===== src/rtl/param_stack.sv =====
// Parametrised LIFO stack with flags, occupancy count and sticky errors.
// Define PARAM_STACK_WATERMARK_EN to add the max_count high-water output.
module param_stack #(
    parameter int WIDTH = 8,
    parameter int DEPTH = 8,
    localparam int CW = $clog2(DEPTH + 1)
) (
    input  logic             clk,
    input  logic             rst,
    input  logic             push,
    input  logic [WIDTH-1:0] data_in,
    input  logic             pop,
    input  logic             clr_err,
    output logic [WIDTH-1:0] data_out,
    output logic             empty,
    output logic             full,
    output logic [CW-1:0]    count,
    output logic             overflow,
    output logic             underflow
`ifdef PARAM_STACK_WATERMARK_EN
    ,
    output logic [CW-1:0]    max_count
`endif
);

    localparam int AW = $clog2(DEPTH);
    localparam logic [CW-1:0] FULL_C = CW'(DEPTH);
    localparam logic [CW-1:0] ONE    = CW'(1);
    localparam logic [CW-1:0] TWO    = CW'(2);

    logic [WIDTH-1:0] mem [DEPTH];

    logic [CW-1:0]    cnt_q, cnt_n;
    logic [WIDTH-1:0] dout_q, dout_n;
    logic             ov_q, un_q;
    logic             ov_ev, un_ev;
    logic             wr_en;
    logic [AW-1:0]    wr_idx;
    logic [AW-1:0]    rd_idx;

    assign empty     = (cnt_q == '0);
    assign full      = (cnt_q == FULL_C);
    assign count     = cnt_q;
    assign data_out  = dout_q;
    assign overflow  = ov_q;
    assign underflow = un_q;

    // Entry just below the current top, exposed when popping
    assign rd_idx = AW'(cnt_q - TWO);

    always_comb begin
        cnt_n  = cnt_q;
        dout_n = dout_q;
        wr_en  = 1'b0;
        wr_idx = AW'(cnt_q);
        ov_ev  = 1'b0;
        un_ev  = 1'b0;
        if (push && pop && !empty) begin
            // Replace top in place; count unchanged
            wr_en  = 1'b1;
            wr_idx = AW'(cnt_q - ONE);
            dout_n = data_in;
        end else if (push && !full) begin
            wr_en  = 1'b1;
            wr_idx = AW'(cnt_q);
            cnt_n  = cnt_q + ONE;
            dout_n = data_in;
        end else if (push) begin
            ov_ev = 1'b1;
        end else if (pop && cnt_q == ONE) begin
            cnt_n  = '0;
            dout_n = '0;
        end else if (pop && !empty) begin
            cnt_n  = cnt_q - ONE;
            dout_n = mem[rd_idx];
        end else if (pop) begin
            un_ev = 1'b1;
        end
    end

    always_ff @(posedge clk) begin
        if (wr_en) mem[wr_idx] <= data_in;
    end

    always_ff @(posedge clk or posedge rst) begin
        if (rst) begin
            cnt_q  <= '0;
            dout_q <= '0;
            ov_q   <= 1'b0;
            un_q   <= 1'b0;
        end else begin
            cnt_q  <= cnt_n;
            dout_q <= dout_n;
            ov_q   <= ov_ev | (ov_q & ~clr_err);
            un_q   <= un_ev | (un_q & ~clr_err);
        end
    end

`ifdef PARAM_STACK_WATERMARK_EN
    logic [CW-1:0] max_q;

    assign max_count = max_q;

    always_ff @(posedge clk or posedge rst) begin
        if (rst) begin
            max_q <= '0;
        end else if (clr_err) begin
            max_q <= cnt_n;
        end else if (cnt_n > max_q) begin
            max_q <= cnt_n;
        end
    end
`else
    // No high-water tracking in this build
`endif

endmodule

===== config.mk =====
export PLATFORM = ihp-sg13g2
export DESIGN_NAME = param_stack
export DESIGN_NICKNAME = d
export VERILOG_FILES = /design/src/rtl/param_stack.sv
export SDC_FILE = /design/constraint.sdc
export NUM_CORES = 1
export LEC_CHECK = 0
export BUFFER_PORTS_ARGS = -buffer_cell sg13g2_buf_2
export CAP_MARGIN = 20
export CELL_PAD_IN_SITES_DETAIL_PLACEMENT = 2
export CELL_PAD_IN_SITES_GLOBAL_PLACEMENT = 2
export CORE_ASPECT_RATIO = 0.5
export CORE_MARGIN = 17
export CORE_UTILIZATION = 45
export CTS_CLUSTER_DIAMETER = 120
export DETAILED_ROUTE_END_ITERATION = 10
export PLACE_DENSITY = 0.94
export SYNTH_ARGS = -nofsm -noshare
export SYNTH_HDL_FRONTEND = slang
export SYNTH_SLANG_ARGS = --single-unit

===== constraint.sdc =====
create_clock -name clk -period 1.6 [get_ports clk]
set_clock_uncertainty 0.1 [all_clocks]
set_input_delay 0.48 -clock clk [delete_from_list [all_inputs] [get_ports clk]]
set_output_delay 0.48 -clock clk [all_outputs]
set_load 0.02 [all_outputs]

==> results.txt, run 1 <==
The run finished, with violations left. The final reports fail on fanout limit. Ranked by total cell area, the synthesized netlist is headed by sg13g2_dfrbpq_1 (54%), sg13g2_mux2_1 (19%), sg13g2_mux4_1 (8.6%). The run gives 17 as the largest net degree at the start of global routing.

The final-report hold violation count was 0. Ratio of cells with drive above 1 in the final layout: 16.5%. The number of antenna violations at the first check in global routing came out at 0.

The share of cell area taken by muxes after synthesis was 27.4%. In the synthesized netlist, the number of instances is 296. Once detail routing completed, the nets flagged for antenna violations numbered 0. The HPWL after detailed placement came out at 12500 um. The count of hold-fix buffers inserted at cts is 0, and the final core utilization is 56.8%. In this run the count of I/O pins placed on the die edge is 29. The finished cells cover 8780 um2. End point of the most critical hold path: underflow. The startpoint identified for the worst register-to-register timing path is count[2].

Of the total synthesized cell area, the portion taken by XOR and XNOR cells is 0.408%. The first TritonRoute pass finished after 4 iterations. Clock-pin slew on the worst setup and hold paths: 30 ps. The synthesis-to-layout area growth works out to 23.2%. Detailed routing inserted a total of 3127 vias.

The critical path arrival is 940 ps. Hold is met by 209 ps. The power share of the clock group is 24.0%, and the actual transition at the worst max-transition pin is 265 ps.

Clock latency on the worst-skew pair, taken at its later pin, is 310 ps. Wires add up to 19700 um. The tools report the H-tree level count as 4. The worst hold-check path type is reg2reg. The run gives 23 as the number of rows created at floorplan. The tools report the via count of the first global-routing pass as 3279. The setup check on the worst reg-to-reg path leaves a slack of 90 ps. During placement, the flow inserted port buffers numbering 28. The number of cells on the worst hold path was 2. The y dimension of the die is 123 um. The placed instance area is 7930 um2, and the biggest cell delay along the critical path is 190 ps.

Fill cells in the final layout number 823. The tap cell instance count is 0. The count of cell types in the netlist is 34.

TritonCTS built the clock tree. Cell at the root of the clock tree: sg13g2_buf_8. The normalized max-slew margin was 89.4%; the area fraction in compound gates after synthesis was 6.19%.

No sink is reached through more buffers than the 2 on the longest clock path. The starting utilization of the core area was 46.1%. For the worst setup path, the data required time is 1020 ps. Summed over all nets, the switching power comes to 2350 uW. The total clock buffers created by CTS was 17. The commonest cells after synthesis are sg13g2_dfrbpq_1 (78), sg13g2_mux2_1 (74), sg13g2_mux4_1 (16), sg13g2_o21ai_1 (16), sg13g2_buf_1 (14). Once routing completed, OpenROAD measured the worst setup slack at 76.6 ps. STA classifies the critical path endpoint as an output port. The combinational fraction of design power is 28.5%. The number of antenna diodes in the final layout is 0. The congestion estimate from routability-driven global placement came to 0.443.

Among all stages on the critical path, the largest delay is contributed by sg13g2_dfrbpq_2. In the global route stage, overall resource usage came out at 10.1%. After synthesis, the largest area contributor takes up 53.6% of total cell area. By instance count, the leading cell after synthesis is sg13g2_dfrbpq_1. In the final layout, the multi-input gates occupy 2860 um2.

The final number of max-transition violations came out at 0. Based on the critical path, the design can be clocked at up to 656 MHz. The placeable core area came out at 15400 um2. The internal power of the cells totals 6790 uW. Setup repair after global routing could not meet its margin everywhere.

The average cell area after synthesis is 24.1 um2, and the overall die width is 212 um. Dividing the detail-routed wire length by the instance count gives 45.1 um. Combinational family with the most area after synthesis: multiplexers.

For this design, the sink count on the clock tree is 78. Post-detailed-route DRC marker count: 0. The worst setup path is of the reg2out kind.

The final standard cell count with taps included and fillers excluded is 437. Power spread over the standard cell area amounts to 1040 nW/um2. The max-capacitance violation count came out at 0. In this run switching power makes up 25.7% of total power. The simple-gate area share of the yosys netlist is 6.04%, and the combined flip-flop and latch cell area is 3830 um2. STA classifies the critical path startpoint as a flip-flop. The tools report the hold path startpoint as underflow. Traced cell by cell, the critical path runs through nand2b_2 > nor3_2 > buf_2.

After synthesis, flip-flops and latches occupy 53.6% of the total area. The count of yosys warnings during synthesis was 1; the via count normalized by instance count was 7.16. The first global-routing pass estimated 28300 um of wire. In this run, the number of DRC markers left after iteration 0 of detailed routing was 295. Summed over all cells, the static leakage comes to 0.483 uW. The area of the die came out at 26100 um2. The cell type with the largest total area after synthesis was sg13g2_dfrbpq_1.

The final critical path time including I/O delays and setup is 1520 ps. The final layout contains 450 nets. The logs give 7120 um2 for the post-synth design cell area and 0 for the final count of negative-setup-slack endpoints.

The sequential cell fraction of total power was 47.4%. The largest fanout of any net on the critical path is 4, and the synthesized flop and latch total is 78. The tools report the cell count after placement as 412. The run gives 9.83 mV as the worst vdd rail ir drop. OpenSTA, run right after detailed placement, puts the worst setup slack at 48.5 ps. The tools report the total grt overflow as 0. The final critical path takes up 95.2% of the cycle. The predominant post-synthesis flop cell is sg13g2_dfrbpq_1.

The worst reg-to-reg path cell count is 6. The tools report the endpoint of the most critical register-to-register path as mem[3][5]. The max-fanout violation count came out at 1.
## metal layers
layer	GRT usage (%)	wire (um)	vias up
Metal5	0	50	-
Metal1	-	-	1379
Metal2	26.7	10500	1561
Metal4	0.847	1510	3
Metal3	14.2	7690	184
## timing repair
action / in CTS / in global routing
gates resized for setup: 0 / 9
setup buffers: 0 / 6
endpoints found under the setup margin: 0 / 24
## cells in the final DEF (no fill, tap or decap), types with 2 or more instances in the layout
master	instances
sg13g2_dfrbpq_1	75
sg13g2_mux2_1	74
sg13g2_tiehi	64
sg13g2_buf_1	45
sg13g2_buf_2	35
sg13g2_mux4_1	16
sg13g2_o21ai_1	16
sg13g2_buf_16	16
sg13g2_inv_1	15
sg13g2_a221oi_1	8
sg13g2_a22oi_1	8
sg13g2_nand2_1	6
sg13g2_nor2_1	5
sg13g2_buf_8	5
sg13g2_nor3_2	4
sg13g2_and2_1	4
sg13g2_a21oi_1	4
sg13g2_nand3_1	4
sg13g2_buf_4	4
sg13g2_nand2b_1	3
sg13g2_nor2b_1	3
sg13g2_nor3_1	3
sg13g2_nor4_1	3
sg13g2_dfrbpq_2	3
sg13g2_a21oi_2	2
sg13g2_xor2_1	2
## stage by stage
| step | setup TNS [ps] | total power, uW |
|---|---|---|
| finish | 0 | 9140 |
| global route | -54.2 | 9450 |
| CTS | 0 | 9030 |
| detailed placement | 0 | 6680 |
| global placement | 0 | 6450 |
| floorplan | 0 | 5960 |
## worst max-delay path: cells and delay by family (launching register included)
kind                   cells  cell delay [ps]
buffers and inverters      1              150
DFF                        1              190
and+or+nand+nor            2              290
## power by group through the flow
stage,combinational [uW],clock [uW],sequential [uW]
2_1_floorplan,1760,0,4200
3_3_place_gp,2240,0,4210
3_5_place_dp,2390,0,4300
4_1_cts,2520,2190,4320
5_1_grt,2760,2300,4390
6_report,2610,2200,4340
## sequential cells by signal, indices dropped and copies added (netlist names)
signal and count:
overflow 1, mem 64, data_out 8, count 4
underflow 1
## area by class of cell
type / count / share of cell area [%]
Clock buffer: 17 / 8.54
Sequential cell: 78 / 43.6
Tie cell: 64 / 5.29
Timing Repair Buffer: 88 / 9.08
Multi-Input combinational cell: 175 / 32.6
Inverter: 13 / 0.806
Clock inverter: 2 / 0.124
## cells by family after synthesis
logic type      count (synthesis)
compound gates                 40
flops                          78
other cells                     1
simple gates                   43
mux                            90
xor+xnor                        2
buf+inv                        42
## how the worst max path moves through the flow
stage / start / endpoint / slack [ps]
2_1_floorplan: pop / mem[4][0] / 160
3_3_place_gp: pop / mem[3][5] / 70
3_5_place_dp: pop / mem[7][5] / 50
4_1_cts: count[1] / full / 7
5_1_grt: count[2] / full / -20
6_report: count[2] / full / 80
Note: power is estimated with default switching activity, not from simulation.
==> run 2: changes to the inputs <==
--- a/config.mk
+++ b/config.mk
@@ -5,7 +5,7 @@
 export SDC_FILE = /design/constraint.sdc
 export NUM_CORES = 1
 export LEC_CHECK = 0
-export BUFFER_PORTS_ARGS = -buffer_cell sg13g2_buf_2
+export BUFFER_PORTS_ARGS = -buffer_cell sg13g2_buf_4
 export CAP_MARGIN = 20
 export CELL_PAD_IN_SITES_DETAIL_PLACEMENT = 2
 export CELL_PAD_IN_SITES_GLOBAL_PLACEMENT = 2
==> results.txt, run 2 (synthesis gave the netlist of run 1 again) <==
The power density over cell area came out at 1020 nW/um2 (-2.1%). For the internal reg-to-reg setup slack, the log shows 130 ps (+40 ps). Number of cells on the worst hold path: 2 (unchanged). The register bank with the most flops was mem. The max-capacitance violation count came out at 0 (unchanged). The maximum clock path buffer count was 2 (unchanged); the area of the die was 26100 um2 (unchanged).

The tools report the reported leakage power as 0.478 uW (-1.1%). TritonCTS built the clock tree. For the number of diodes, the log shows 0 (unchanged). The global-route usage over all layers came out at 9.30% (-0.77 points).

The final wirelength is 17700 um (-10%), and the count of boundary I/O pins is 29 (unchanged). The synthesis-to-layout area growth is 24.4%, and the total clock buffers created by CTS is 17 (unchanged). The final critical path time including I/O delays and setup came out at 1520 ps (-2.81 ps). The final count of negative-setup-slack endpoints was 0 (unchanged). The starting utilization of the core area was 46.1% (unchanged). The tools report the final setup TNS as 0 ps (unchanged).

Cell count after placement: 407 (-1.2%). The nature of the critical path startpoint is a flip-flop. The top cell types in the final layout, fill and taps aside, are sg13g2_mux2_1 (74), sg13g2_dfrbpq_1 (74), sg13g2_tiehi (64).

The logs give 1020 ps (about the same) for the data required time at the worst endpoint and 430 (-1.6%) for the final standard cell count with taps included and fillers excluded. The critical path is of the reg2out type. The tools report the count of routing violations after the opening detailed-route iteration as 133 (-55%). The number of filler cells placed in the layout was 838 (+1.8%); the vias after detailed routing was 2991 (-4.3%).

The fraction of Metal2 tracks used by global routing was 24.4% (-2.3 points). In this run the worst hold path is classified as reg2reg. The via count normalized by instance count is 6.96 (-2.8%), and the number of flip-flops under the largest register name is 64 (unchanged). The upper clock frequency limit was 658 MHz (+0.18%). Busiest metal layer after global routing: Metal2.

Worst slack after detailed placement: 46.7 ps (-1.84 ps). The run finished, with violations left. The most critical setup path has its endpoint at empty.

The actual transition at the worst max-transition pin works out to 383 ps (+118 ps). The checks that failed: fanout limit. The routed wirelength normalized by instance count was 41.1 um (-9.0%); the post-detailed-route DRC marker count was 0 (unchanged).

The number of sinks on the clock net is 78 (unchanged), and the number of nets in the layout is 443 (-1.6%). The tools report the H-tree level count as 4 (unchanged). The worst reg-to-reg path cell count came out at 7 (+1). The run gives 0 (unchanged) as the total grt overflow. The tools report the final number of max-transition violations as 0 (unchanged). The critical path arrival is 940 ps (about the same). Placeable core area: 15400 um2 (unchanged).

The tap cell instance count was 0 (unchanged). The overall die width was 212 um (unchanged). The cell at the root of the clock tree is sg13g2_buf_8. The HPWL after detailed placement was 11600 um (-7.7%). The final worst-path setup slack is 79.4 ps (+2.81 ps). The area of combinational cells with multiple inputs came out at 2860 um2 (unchanged). The worst register-to-register path begins at count[0]. The run gives 23 (unchanged) as the number of rows created at floorplan. The run gives 13.8% (-0.43 points) as the Metal3 layer usage reported by global route. The endpoint identified for the worst register-to-register timing path is mem[3][4]. The combined flip-flop and latch cell area is 3830 um2 (about the same), and the via count of the first global-routing pass is 3193 (-2.6%). The number of antenna violations at the first check in global routing is 0 (unchanged). The y dimension of the die was 123 um (unchanged). The normalized max-slew margin is 84.7% (-4.7 points), and the largest net degree at the start of global routing is 17 (unchanged). The endpoint type of the worst setup path was an output port.

First-pass detailed-route iteration total: 4 (unchanged). The tools report the final weighted congestion in routability-driven placement as 0.443 (about the same). The clock-pin slew on the worst setup and hold paths is 30 ps (about the same). The final core utilization is 57.4% (+0.53 points), and the final-report hold violation count is 0 (unchanged). The wire length of the first global-routing pass was 26700 um (-5.7%); the worst vdd rail ir drop was 15.9 mV (+61%). The max-fanout violation count came out at 1 (unchanged). The ratio of cells with drive above 1 in the final layout was 17.0% (+0.50 points); the global-route track usage on Metal4 was 0.220% (-0.63 points). The most critical setup path has its startpoint at count[3]. The largest fanout of any net on the critical path is 4 (unchanged). The quantity of I/O buffers inserted on ports was 28 (unchanged); the antenna violation net count after detailed routing was 0 (unchanged).

The clock latency on the worst-skew pair is 300 ps (about the same). Post-route clock period utilization: 95.0% (-0.18 points).
## run 2: cell count changes in the layout (fill, tap and decap cells not counted), sizes merged
cell,delta
buf,-7
## run 2: final cells by class
| class | count | share of cell area [%] |
|---|---|---|
| Inverter | 13 | 0.799 |
| Timing Repair Buffer | 81 | 9.89 |
| Tie cell | 64 | 5.24 |
| Clock buffer | 17 | 8.46 |
| Multi-Input combinational cell | 175 | 32.3 |
| Sequential cell | 78 | 43.2 |
| Clock inverter | 2 | 0.123 |
## run 2: how the worst min path moves through the flow
| stage | startpoint | endpoint | slack (ps) |
|---|---|---|---|
| 6_report | data_out[0] | data_out[0] | 210 |
| 3_5_place_dp | underflow | underflow | 200 |
| 3_3_place_gp | underflow | underflow | 190 |
| 4_1_cts | data_out[0] | data_out[0] | 210 |
| 5_1_grt | mem[3][7] | mem[3][7] | 230 |
| 2_1_floorplan | mem[0][5] | mem[0][5] | 200 |
## run 2: report_power, final
group	switching, uW	internal (uW)
combinational	1120	1440
clock	678	1500
sequential	397	3900
total	2190	6840
## run 2: critical path: stages (launching register included)
cell and delay, ps:
sg13g2_dfrbpq_2 200, sg13g2_or4_2 280, sg13g2_inv_1 60, sg13g2_buf_4 110
## run 2: layer usage
metal / wire, um / vias up / part of all wire [%]
Metal3: 7420 / 94 / 42
Metal2: 9660 / 1524 / 55
Metal5: 7 / - / 0.040
Metal4: 582 / 2 / 3.3
Metal1: - / 1371 / -
## run 2: timing repair
action / CTS / global route
hold buffers: 0 / 0
resized for setup: 1 / 5
pin swaps: 0 / 1
setup buffers: 0 / 4
gates cloned: 0 / 0
setup endpoints to repair: 3 / 16
hold endpoints to repair: 0 / 0
## run 2: metrics by stage
stage / power [uW] / hold WS [ps] / cell area, um2
2_1_floorplan: 5960 / 199 / 7580
3_3_place_gp: 6500 / 186 / 8040
3_5_place_dp: 6690 / 195 / 8040
4_1_cts: 8980 / 215 / 8800
5_1_grt: 9350 / 230 / 8860
6_report: 9030 / 214 / 8860
==> run 3: changes to the inputs <==
--- a/config.mk
+++ b/config.mk
@@ -5,16 +5,17 @@
 export SDC_FILE = /design/constraint.sdc
 export NUM_CORES = 1
 export LEC_CHECK = 0
+export ABC_AREA = 1
 export BUFFER_PORTS_ARGS = -buffer_cell sg13g2_buf_4
 export CAP_MARGIN = 20
 export CELL_PAD_IN_SITES_DETAIL_PLACEMENT = 2
 export CELL_PAD_IN_SITES_GLOBAL_PLACEMENT = 2
 export CORE_ASPECT_RATIO = 0.5
 export CORE_MARGIN = 17
-export CORE_UTILIZATION = 45
+export CORE_UTILIZATION = 39
 export CTS_CLUSTER_DIAMETER = 120
 export DETAILED_ROUTE_END_ITERATION = 10
-export PLACE_DENSITY = 0.94
+export PLACE_DENSITY = 0.93
 export SYNTH_ARGS = -nofsm -noshare
 export SYNTH_HDL_FRONTEND = slang
 export SYNTH_SLANG_ARGS = --single-unit
==> results.txt, run 3 <==
The count of hold-fix buffers inserted at cts is 0 (unchanged), and the starting utilization of the core area is 41.3% (-4.8 points). The final number of max-transition violations came out at 0 (unchanged). The sequential element share of the synthesized area was 49.3% (-4.4 points). The HPWL after detailed placement is 16100 um (+39%), and the tap cell instance count is 0 (unchanged).

The predominant post-synthesis flop cell was sg13g2_dfrbpq_1. The routed wirelength normalized by instance count is 40.2 um (-2.1%). The switching power share of the total came out at 36.0% (+12 points).

The run gives 4686 (+47%) as the via count of the first global-routing pass. The logs give 4140 uW (+89%) for the switching power and 17 (unchanged) for the largest net degree at the start of global routing. The quantity of I/O buffers inserted on ports was 28 (unchanged); the final wirelength was 28900 um (+64%).

The count of cell types in the netlist is 25 (-26%), and the number of diodes is 0 (unchanged). The tools report the wire length of the first global-routing pass as 37700 um (+41%). Critical path class: reg2reg. The tools report the number of sinks on the clock net as 78 (unchanged). The tools report the global-route usage over all layers as 11.0% (+1.7 points). Sequential cell fraction of total power: 37.6% (-10 points). The final weighted congestion in routability-driven placement came out at 0.491 (+11%). The logs give 1750 ps (+810 ps) for the critical path arrival and 497 (+270%) for the count of routing violations after the opening detailed-route iteration. The tools report the post-synth design cell area as 7750 um2 (+8.8%).

The run finished, with violations left. The tools report the number of rows created at floorplan as 25 (+8.7%). The final core utilization is 55.5% (-1.9 points). The final count of negative-setup-slack endpoints came out at 31 (+31). The logs give -54.4 ps (-101 ps) for the worst slack after detailed placement and 2 (unchanged) for the maximum clock path buffer count. The number of flip-flops under the largest register name works out to 64 (unchanged).

The post-route clock period utilization is 106% (+11 points). The final critical path time including I/O delays and setup was 1690 ps (+174 ps); the reported leakage power was 0.592 uW (+24%). The final standard cell count with taps included and fillers excluded was 719 (+67%); the largest fanout of any net on the critical path was 6 (+2). The logs give 538 (+82%) for the post-synthesis instance total and 7350 uW (+7.5%) for the internal power contribution. The logs give 17 (unchanged) for the total clock buffers created by CTS and 4767 (+59%) for the vias after detailed routing. The post-detailed-route DRC marker count was 0 (unchanged). The via count normalized by instance count was 6.63 (-4.7%). STA classifies the critical path endpoint as a flip-flop.

The upper clock frequency limit is 590 MHz (-10%), and the normalized max-slew margin is 91.3% (+6.6 points). The count of boundary I/O pins was 29 (unchanged). The number of antenna violations at the first check in global routing is 0 (unchanged), and the placeable core area is 18800 um2 (+22%). The synthesis-to-layout area growth was 34.5%; the H-tree level count was 4 (unchanged). STA classifies the critical path startpoint as a flip-flop. Worst vdd rail ir drop: 44.7 mV (+180%).

The overall die width came out at 233 um (+10%). The run gives 9180 um2 (+14%) as the placed instance area. The checks that failed: fanout limit, setup timing. The tools report the combinational fraction of design power as 42.8% (+14 points). For the max-capacitance violation count, the log shows 0 (unchanged).

The total non-filler cell area in the finished layout is 10400 um2 (+18%). The run gives 300 ps (about the same) as the clock latency on the worst-skew pair. The tools report the final-report hold violation count as 0 (unchanged).

For the area of the die, the log shows 31200 um2 (+20%). For the total grt overflow, the log shows 0 (unchanged). The ratio of cells with drive above 1 in the final layout works out to 24.2% (+7.2 points). The root buffer cell chosen for the clock tree is sg13g2_buf_8.

TritonCTS built the clock tree. The synthesized flop and latch total works out to 78 (unchanged). Ranked by instance count, the synthesized netlist is headed by sg13g2_nand2_1 (152), sg13g2_nand3_1 (91), sg13g2_dfrbpq_1 (78). The actual transition at the worst max-transition pin works out to 218 ps (-165 ps). In the layout the commonest cells are sg13g2_nand2_1 (126), sg13g2_nand3_1 (91), sg13g2_dfrbpq_1 (75). The cell count after placement came out at 674 (+66%). The worst hold margin is 194 ps (-20.7 ps), and the number of nets in the layout is 732 (+65%).

The max-fanout violation count is 1 (unchanged). For the power share of the clock group, the log shows 19.7% (-4.4 points). The register bank with the most flops was mem. Setup repair after global routing could not meet its margin everywhere. The y dimension of the die was 134 um (+8.7%). The average cell area after synthesis is 14.4 um2 (-40%). Leaving out fill and tap cells, the most frequent cell in the layout is sg13g2_nand2_1. For the number of filler cells placed in the layout, the log shows 1152 (+37%). Among all cell types in the netlist, the one instantiated most often is sg13g2_nand2_1. sg13g2_dfrbpq_1 takes more of the synthesized area than any other cell.

The tightest min-delay check is of the reg2reg type. Power density over cell area: 1100 nW/um2 (+8.2%). The count of yosys warnings during synthesis was 1 (unchanged); the final worst-path setup slack was -94.2 ps (-174 ps).

The first-pass detailed-route iteration total was 5 (+1). Ranked by total cell area, the synthesized netlist is headed by sg13g2_dfrbpq_1 (49%), sg13g2_nand2_1 (14%), sg13g2_nand3_1 (11%). The portion of synthesized cell area occupied by the leading cell type was 49.3% (-4.4 points). The clock-pin slew on the worst setup and hold paths was 30 ps (about the same).

For the antenna violation net count after detailed routing, the log shows 0 (unchanged). The data required time at the worst endpoint was 1660 ps (+640 ps).
run 3: path summary, 6_finish.rpt:
check                              endpoint      start  slack (ps)  cells past startpoint
worst max-delay path              mem[3][2]   count[0]         -90                     13
worst min-delay path              mem[5][6]  mem[5][6]         190                      2
worst max register to register    mem[3][2]   count[0]         -90                     13
worst min register to register    mem[5][6]  mem[5][6]         190                      2
max in group asynchronous       data_out[5]        rst         730                      3
min in group asynchronous          count[2]        rst         430                      2
run 3: power groups by stage:
| stage | sequential, uW | combinational [uW] | clock [uW] |
|---|---|---|---|
| floorplan | 4210 | 2170 | 0 |
| global placement | 4190 | 3740 | 0 |
| detailed placement | 4240 | 3990 | 0 |
| CTS | 4260 | 4330 | 2230 |
| global route | 4360 | 5240 | 2340 |
| finish | 4320 | 4920 | 2260 |
run 3: area by class of cell:
class / instances / area, um2 / area share (%)
clock buffers: 17 / 749 / 7.19
flip-flops and latches: 78 / 3830 / 36.7
inverters: 24 / 140 / 1.34
multi-input cells: 393 / 3460 / 33.2
tie cells: 64 / 464 / 4.46
clock inverters: 2 / 10.9 / 0.104
repair buffers: 141 / 1780 / 17.1
run 3: metrics by stage:
stage               TNS (ps)  power [uW]
floorplan                  0        6380
detailed placement      -888        8220
global placement           0        7920
global route           -5890       11900
finish                  -652       11500
CTS                        0       10800
run 3: cell families (layout without fill, tap and decap cells):
group | Yosys count | count (layout) | share of synthesized area, %
other cells | 1 | 64 | 0.0936
xor+xnor | 7 | 7 | 1.31
buf+inv | 66 | 184 | 7.54
compound gates | 39 | 39 | 4.72
flops | 78 | 78 | 49.3
simple gates | 347 | 347 | 37.0
run 3: timing repair:
item | in CTS | in global routing
pin swaps | 3 | 19
setup buffers | 8 | 20
endpoints found under the setup margin | 57 | 72
gates resized for setup | 7 | 54
run 3: critical path, stage by stage (launching register included):
cell             delay (ps)
sg13g2_dfrbpq_2         200
sg13g2_nor2_2            90
sg13g2_buf_2            110
sg13g2_buf_1             90
sg13g2_xnor2_1          130
sg13g2_inv_1             90
sg13g2_nand2_1           80
sg13g2_nand2_2           90
sg13g2_nor2_2           120
sg13g2_buf_8            120
sg13g2_nand2_2           90
sg13g2_buf_4            110
sg13g2_nand2_1           40
sg13g2_nand2_1          110
run 3: metal layers:
metal   global-route usage (%)  wire, um
Metal2                    29.2     14800
Metal3                    16.2     11900
Metal4                   0.359      2150
Metal5                       0        72
